[config.mk]
export PLATFORM = ihp-sg13g2
export DESIGN_NAME = wb_register_file_flat
export DESIGN_NICKNAME = d
export VERILOG_FILES = /design/src/rtl/wb_register_file_if.sv /design/src/rtl/wb_register_file.sv /design/src/flat_wrapper.sv
export SDC_FILE = /design/constraint.sdc
export NUM_CORES = 2
export LEC_CHECK = 0
export BUFFER_PORTS_ARGS = -buffer_cell sg13g2_buf_2
export CORE_UTILIZATION = 40
export DETAILED_ROUTE_END_ITERATION = 8
export MAX_ROUTING_LAYER = Metal4
export PLACE_DENSITY_LB_ADDON = 0.08
export SLEW_MARGIN = 10
export SYNTH_ARGS = -nofsm -noshare
export SYNTH_HDL_FRONTEND = slang
export SYNTH_SLANG_ARGS = --single-unit
[constraint.sdc]
create_clock -name clk -period 4 [get_ports clk]
set_input_delay 0.8 -clock clk [delete_from_list [all_inputs] [get_ports clk]]
set_output_delay 0.8 -clock clk [all_outputs]
set_load 0.005 [all_outputs]
[src/rtl/wb_register_file_if.sv]
// ---------------------------------------------------------------------------
// wb_register_file_if
//   Bundles the writeback-commit inputs, the decode-read port and the
//   debug/trace outputs of the architectural register file.
//
//   Parameters
//     XLEN   data width of registers and of the read/write ports
//     NREG   number of registers (address width = $clog2(NREG))
//     CNT_W  width of the committed-write counter
//
//   Signals
//     regFileWe_WB      writeback enable from the WriteBack cycle
//     instrCode_WB      WB instruction, rd = [11:7]
//     RFWDSrcMuxOut_WB  writeback data
//     instrCode_ID      decode instruction, rs1 = [19:15], rs2 = [24:20]
//     RFData1_ID        combinational read data for rs1
//     RFData2_ID        combinational read data for rs2
//     wbCount           committed writes since reset (wraps)
//     lastWbAddr        rd of the most recent committed write
//     lastWbData        data of the most recent committed write
//
//   Modports
//     master  pipeline side: drives WB/ID inputs, observes read/trace data
//     slave   register file side
// ---------------------------------------------------------------------------
interface wb_register_file_if #(
    parameter int XLEN  = 32,
    parameter int NREG  = 32,
    parameter int CNT_W = 32
);
    localparam int AW = $clog2(NREG);

    logic              regFileWe_WB;
    logic [31:0]       instrCode_WB;
    logic [XLEN-1:0]   RFWDSrcMuxOut_WB;
    logic [31:0]       instrCode_ID;
    logic [XLEN-1:0]   RFData1_ID;
    logic [XLEN-1:0]   RFData2_ID;
    logic [CNT_W-1:0]  wbCount;
    logic [AW-1:0]     lastWbAddr;
    logic [XLEN-1:0]   lastWbData;

    modport master (
        output regFileWe_WB, instrCode_WB, RFWDSrcMuxOut_WB, instrCode_ID,
        input  RFData1_ID, RFData2_ID, wbCount, lastWbAddr, lastWbData
    );

    modport slave (
        input  regFileWe_WB, instrCode_WB, RFWDSrcMuxOut_WB, instrCode_ID,
        output RFData1_ID, RFData2_ID, wbCount, lastWbAddr, lastWbData
    );
endinterface

[src/rtl/wb_register_file.sv]
// ---------------------------------------------------------------------------
// wb_register_file
//   Architectural register file at the receiving end of the writeback path.
//   Commits WriteBack-cycle results (we=1, rd!=0) on the rising clock edge,
//   serves two combinational read ports to Decode, and keeps a wrapping
//   committed-write counter plus a last-write record for debug/trace.
//   x0 reads as zero and is never written.
//
//   Ports
//     clk    pipeline clock, all state updates on posedge
//     reset  asynchronous, active-low reset
//     bus    wb_register_file_if.slave (WB commit, ID reads, trace outputs)
//
//   Configuration macro
//     REGFILE_BYPASS_EN  when defined, a committing write whose rd matches
//                        rs1/rs2 is forwarded to that read port in the same
//                        cycle. When undefined, reads see stored contents
//                        only and decode must stall one extra cycle on a
//                        same-cycle WB/ID match.
// ---------------------------------------------------------------------------
module wb_register_file #(
    parameter int XLEN  = 32,
    parameter int NREG  = 32,
    parameter int CNT_W = 32
) (
    input  logic                 clk,
    input  logic                 reset,
    wb_register_file_if.slave    bus
);
    localparam int AW = $clog2(NREG);

    logic [XLEN-1:0]  regs [NREG];
    logic [CNT_W-1:0] wb_count;
    logic [AW-1:0]    last_addr;
    logic [XLEN-1:0]  last_data;

    logic [AW-1:0]    rd;
    logic [AW-1:0]    rs1;
    logic [AW-1:0]    rs2;
    logic             commit;

    assign rd  = bus.instrCode_WB[7 +: AW];
    assign rs1 = bus.instrCode_ID[15 +: AW];
    assign rs2 = bus.instrCode_ID[20 +: AW];

    // Gating with reset also blocks same-cycle forwarding while in reset.
    assign commit = reset && bus.regFileWe_WB && (rd != '0);

    // Instruction fields outside rd/rs1/rs2 are irrelevant here.
    logic unused_instr_bits;
    assign unused_instr_bits = ^{bus.instrCode_WB[31:7+AW], bus.instrCode_WB[6:0],
                                 bus.instrCode_ID[31:20+AW], bus.instrCode_ID[14:0]};

    // NOTE: the register array is reset like any other state because the
    // architecture requires every register to read 0 after reset; this costs
    // reset fan-out to every entry instead of allowing a RAM macro.
    always_ff @(posedge clk or negedge reset) begin
        if (!reset) begin
            for (int i = 0; i < NREG; i++) begin
                regs[i] <= '0;
            end
            wb_count  <= '0;
            last_addr <= '0;
            last_data <= '0;
        end else if (commit) begin
            // NOTE: non-blocking assignments here so every flop samples the
            // pre-edge values, independent of statement order.
            regs[rd]  <= bus.RFWDSrcMuxOut_WB;
            wb_count  <= wb_count + CNT_W'(1);
            last_addr <= rd;
            last_data <= bus.RFWDSrcMuxOut_WB;
        end
    end

    // NOTE: blocking assignments with a default first keep this block purely
    // combinational; a missing default on any path would infer a latch.
    always_comb begin
        bus.RFData1_ID = (rs1 == '0) ? '0 : regs[rs1];
        bus.RFData2_ID = (rs2 == '0) ? '0 : regs[rs2];
`ifdef REGFILE_BYPASS_EN
        // commit implies rd!=0, so a match never forwards onto x0.
        if (commit && (rs1 == rd)) bus.RFData1_ID = bus.RFWDSrcMuxOut_WB;
        if (commit && (rs2 == rd)) bus.RFData2_ID = bus.RFWDSrcMuxOut_WB;
`endif
    end

    assign bus.wbCount    = wb_count;
    assign bus.lastWbAddr = last_addr;
    assign bus.lastWbData = last_data;
endmodule

[src/flat_wrapper.sv]
// flat-port wrapper written by rule: the top's interface ports become plain ports
module wb_register_file_flat 
#(
    parameter int XLEN  = 32,
    parameter int NREG  = 32,
    parameter int CNT_W = 32
)
  (clk, reset, bus_regFileWe_WB, bus_instrCode_WB, bus_RFWDSrcMuxOut_WB, bus_instrCode_ID, bus_RFData1_ID, bus_RFData2_ID, bus_wbCount, bus_lastWbAddr, bus_lastWbData);
  wb_register_file_if #(.XLEN(XLEN), .NREG(NREG), .CNT_W(CNT_W)) bus_i ();
  input  logic clk;
  input  logic reset;
  input wire logic [$bits(bus_i.regFileWe_WB)-1:0] bus_regFileWe_WB;
  input wire logic [$bits(bus_i.instrCode_WB)-1:0] bus_instrCode_WB;
  input wire logic [$bits(bus_i.RFWDSrcMuxOut_WB)-1:0] bus_RFWDSrcMuxOut_WB;
  input wire logic [$bits(bus_i.instrCode_ID)-1:0] bus_instrCode_ID;
  output wire logic [$bits(bus_i.RFData1_ID)-1:0] bus_RFData1_ID;
  output wire logic [$bits(bus_i.RFData2_ID)-1:0] bus_RFData2_ID;
  output wire logic [$bits(bus_i.wbCount)-1:0] bus_wbCount;
  output wire logic [$bits(bus_i.lastWbAddr)-1:0] bus_lastWbAddr;
  output wire logic [$bits(bus_i.lastWbData)-1:0] bus_lastWbData;
  assign bus_i.regFileWe_WB = bus_regFileWe_WB;
  assign bus_i.instrCode_WB = bus_instrCode_WB;
  assign bus_i.RFWDSrcMuxOut_WB = bus_RFWDSrcMuxOut_WB;
  assign bus_i.instrCode_ID = bus_instrCode_ID;
  assign bus_RFData1_ID = bus_i.RFData1_ID;
  assign bus_RFData2_ID = bus_i.RFData2_ID;
  assign bus_wbCount = bus_i.wbCount;
  assign bus_lastWbAddr = bus_i.lastWbAddr;
  assign bus_lastWbData = bus_i.lastWbData;
  wb_register_file #(.XLEN(XLEN), .NREG(NREG), .CNT_W(CNT_W)) u_core (.clk(clk), .reset(reset), .bus(bus_i));
endmodule
==> results_dict.tcl <==
set metrics [dict create \
    cts_setup_buffers 0 \
    rows 134 \
    hold_class "register to register" \
    hold-path-cell-count 1 \
    die_area_sq_um 297000 \
    fillers 14204 \
    cts.path.max_buffers 4 \
    antenna_found_initial 3 \
    ys_top_cells_by_area "dfrbpq_1 50%, mux2_1 21%, mux4_1 17%" \
    crit_path_end "bus_RFData1_ID[3]" \
    cp.required_ns 3.20 \
    drt_iter0_drc 2071 \
    status "finished with violations" \
    period_needed_ns 3.49 \
    ys_seq_area_share_pct 49.9 \
    r2r_start "u_core.bus.wbCount[0]$_DFFE_PN0P_" \
    reg2reg_depth 5 \
    drt_pass1_iterations 5 \
    powerDensity_nw_per_um2 265 \
    maxSlewHeadroom_pct 63.0 \
    synth_seq_cells 1061 \
    fin_crit_sh_pct 87.2 \
    synth_area_sq_um 104000 \
    place_congestion 0.616 \
    ys_warn_count 1 \
    multi_input_area_sq_um 45600 \
    synth_comb_area_leader "multiplexers" \
    ff2ff_setup_slack_ns 2.42 \
    fp.dieH_microns 545 \
    detail-route-antenna-nets 0 \
    r2r-end "u_core.bus.wbCount[26]$_DFFE_PN0P_" \
    yosys.area_share.simple_pct 2.53 \
    cts_tree "done" \
    synthMuxAreaShare_pct 37.7 \
    clk_latency_ns 0.43 \
    whs_ns 0.288 \
    cts_hold_buf 0 \
    synth_xor_area_share_pct 0.446 \
    start_kind "primary input" \
    core_sq_um 258000 \
    remaining_drc_errors 0 \
    worst_slew_pin_slew_ns 0.927 \
    p_leak_nw 9850 \
    die_x_microns 545 \
    portBuffers 182 \
    cts_num_sinks 1061 \
    maxSlewViolCount 0 \
    hold_viol 0 \
    synth_fp_nets 3953 \
    path_clk_slew_ns 0.02 \
    synth_top_cell_by_area "dfrbpq_1" \
    endpoint_kind "primary output" \
    cts_resized 0 \
    hpwl_microns 203000 \
    nWellTaps 0 \
    synth_cells 3854 \
    htreeDepth 5 \
    via_per_inst 7.99 \
    syn_avg_cell_area_sq_um 27.0 \
    synth_cell_types 32 \
    numCtsBuffers 182 \
    synth_compound_area_share_pct 3.12 \
    initial_utilization_pct 40.3 \
    worstPathArrival_ns 2.69 \
    grt_use_total_pct 16.0 \
    grt_pass1_wl_microns 380000 \
    violations "max-fanout violations" \
    setup_viol 0 \
    finalSetupTns_ns 0 \
    cp_max_fo 8 \
    yosysTopAreaCellShare_pct 49.9 \
    peakVddDrop_mv 6.07 \
    regArea_sq_um 52000 \
    grt_overflow 0 \
    root_buffer "buf_16" \
    fanout_violations 3 \
    rsz0062_at_grt "false" \
    worstSetupPathType "primary input to primary output" \
    layout-drive-gt1-share_pct 12.4 \
    num_vias 36387 \
    grt_max_degree 17 \
    layout.nets 4648 \
    crit_start "bus_instrCode_ID[18]" \
    num_io_pins 232 \
    area_growth_syn_to_layout_pct 10.0 \
    max_cap_viol_count 0 \
    routedWlPerCell_microns 60.0 \
    finalClockSkew_ns 0.00516 \
    max_freq_mhz 287 \
    wirelength_microns 273000 \
    synthFlopType "dfrbpq_1" \
    grt_pass1_vias 39919 \
]
==> report_power, final <==
part / internal (mW) / total, mW / switching [mW]
sequential: 16.2 / 16.9 / 0.720
clock: 6.82 / 10.3 / 3.49
combinational: 1.90 / 3.18 / 1.27
==> cell usage after synthesis, types with 4 or more instances <==
| cell type | n |
|---|---|
| inv_1 | 23 |
| nor2_1 | 45 |
| nor4_1 | 4 |
| buf_2 | 109 |
| mux4_1 | 465 |
| buf_1 | 163 |
| nand4_1 | 11 |
| buf_8 | 101 |
| and4_1 | 6 |
| nor2b_1 | 40 |
| o21ai_1 | 83 |
| xnor2_1 | 26 |
| a21oi_1 | 41 |
| a221oi_1 | 84 |
| nand2_1 | 79 |
| xor2_1 | 6 |
| buf_4 | 116 |
| nor3_2 | 4 |
| nand3_1 | 14 |
| mux2_1 | 1188 |
| nand2b_1 | 60 |
| a22oi_1 | 81 |
| dfrbpq_1 | 1061 |
| nor3_1 | 16 |
| and2_1 | 13 |
==> worst min path at each step <==
stage                                             startpoint                            endpoint  slack (ns)
final                     u_core.bus.wbCount[30]$_DFFE_PN0P_  u_core.bus.wbCount[30]$_DFFE_PN0P_        0.29
after global routing      u_core.bus.wbCount[24]$_DFFE_PN0P_  u_core.bus.wbCount[24]$_DFFE_PN0P_        0.31
after CTS                 u_core.bus.wbCount[30]$_DFFE_PN0P_  u_core.bus.wbCount[30]$_DFFE_PN0P_        0.29
after detailed placement  u_core.bus.wbCount[30]$_DFFE_PN0P_  u_core.bus.wbCount[30]$_DFFE_PN0P_        0.28
after global placement    u_core.bus.wbCount[31]$_DFFE_PN0P_  u_core.bus.wbCount[31]$_DFFE_PN0P_        0.27
after floorplan           u_core.bus.wbCount[31]$_DFFE_PN0P_  u_core.bus.wbCount[31]$_DFFE_PN0P_        0.27
==> critical path, stage by stage <==
cell     delay [ns]
buf_2          0.13
buf_1          0.41
nor2_1         0.38
buf_1          0.48
a22oi_1        0.18
nand2_1        0.18
buf_2          0.12
==> final cells by class <==
type	instances	area share (%)
flip-flops and latches	1061	45.4
repair buffers	1003	7.21
clock buffers	188	7.43
inverters	23	0.109
diodes	3	0.0143
multi-input cells	2278	39.8
==> flip-flops by register name, summed over array words and instances, names as in the netlist <==
signal / count
u_core.bus.lastWbAddr: 5
u_core.bus.lastWbData: 32
u_core.bus.wbCount: 32
u_core.regs: 992
==> cell families after synthesis <==
group,after synthesis
multiplexers,1653
flip-flops,1061
buffers and inverters,515
AND/OR/NAND/NOR,302
AO/OA/AOI/OAI,291
XOR/XNOR,32
==> placed cells by master (no fill, tap or decap) <==
cell and instances:
a21o_1 2, a21oi_1 41, a221oi_1 84, a22oi_1 81
and2_1 13, and3_1 2, and4_1 6, antennanp 3
buf_1 635, buf_16 187, buf_2 327, buf_4 31
buf_8 11, dfrbpq_1 1061, inv_1 23, mux2_1 1188
mux4_1 465, nand2_1 79, nand2_2 2, nand2b_1 60
nand3_1 14, nand4_1 11, nor2_1 45, nor2_2 3
nor2b_1 40, nor3_1 16, nor3_2 4, nor4_1 4
nor4_2 1, o21ai_1 83, or2_1 2, xnor2_1 26
xor2_1 6
==> routing by layer <==
layer   wire length, microns  vias to the layer above  track usage [%]
Metal5                     0                        -                -
Metal4                  5540                        0            0.249
Metal1                     -                    17384                -
Metal2                134000                    18339             26.1
Metal3                134000                      664             20.6
==> metrics by stage <==
stage               std cells  total power, mW  utilization (%)  setup slack, ns  area [sq um]
detailed placement       4365             20.2             41.0            0.473        106000
global placement         4365             20.1             41.0            0.421        106000
finish                   4556             30.4             44.3            0.512        115000
floorplan                3854             19.1                -             1.47        104000
CTS                      4553             30.4             44.3            0.473        114000
global route             4554             31.2             44.3            0.351        114000
(Power assumes the default switching activity.)
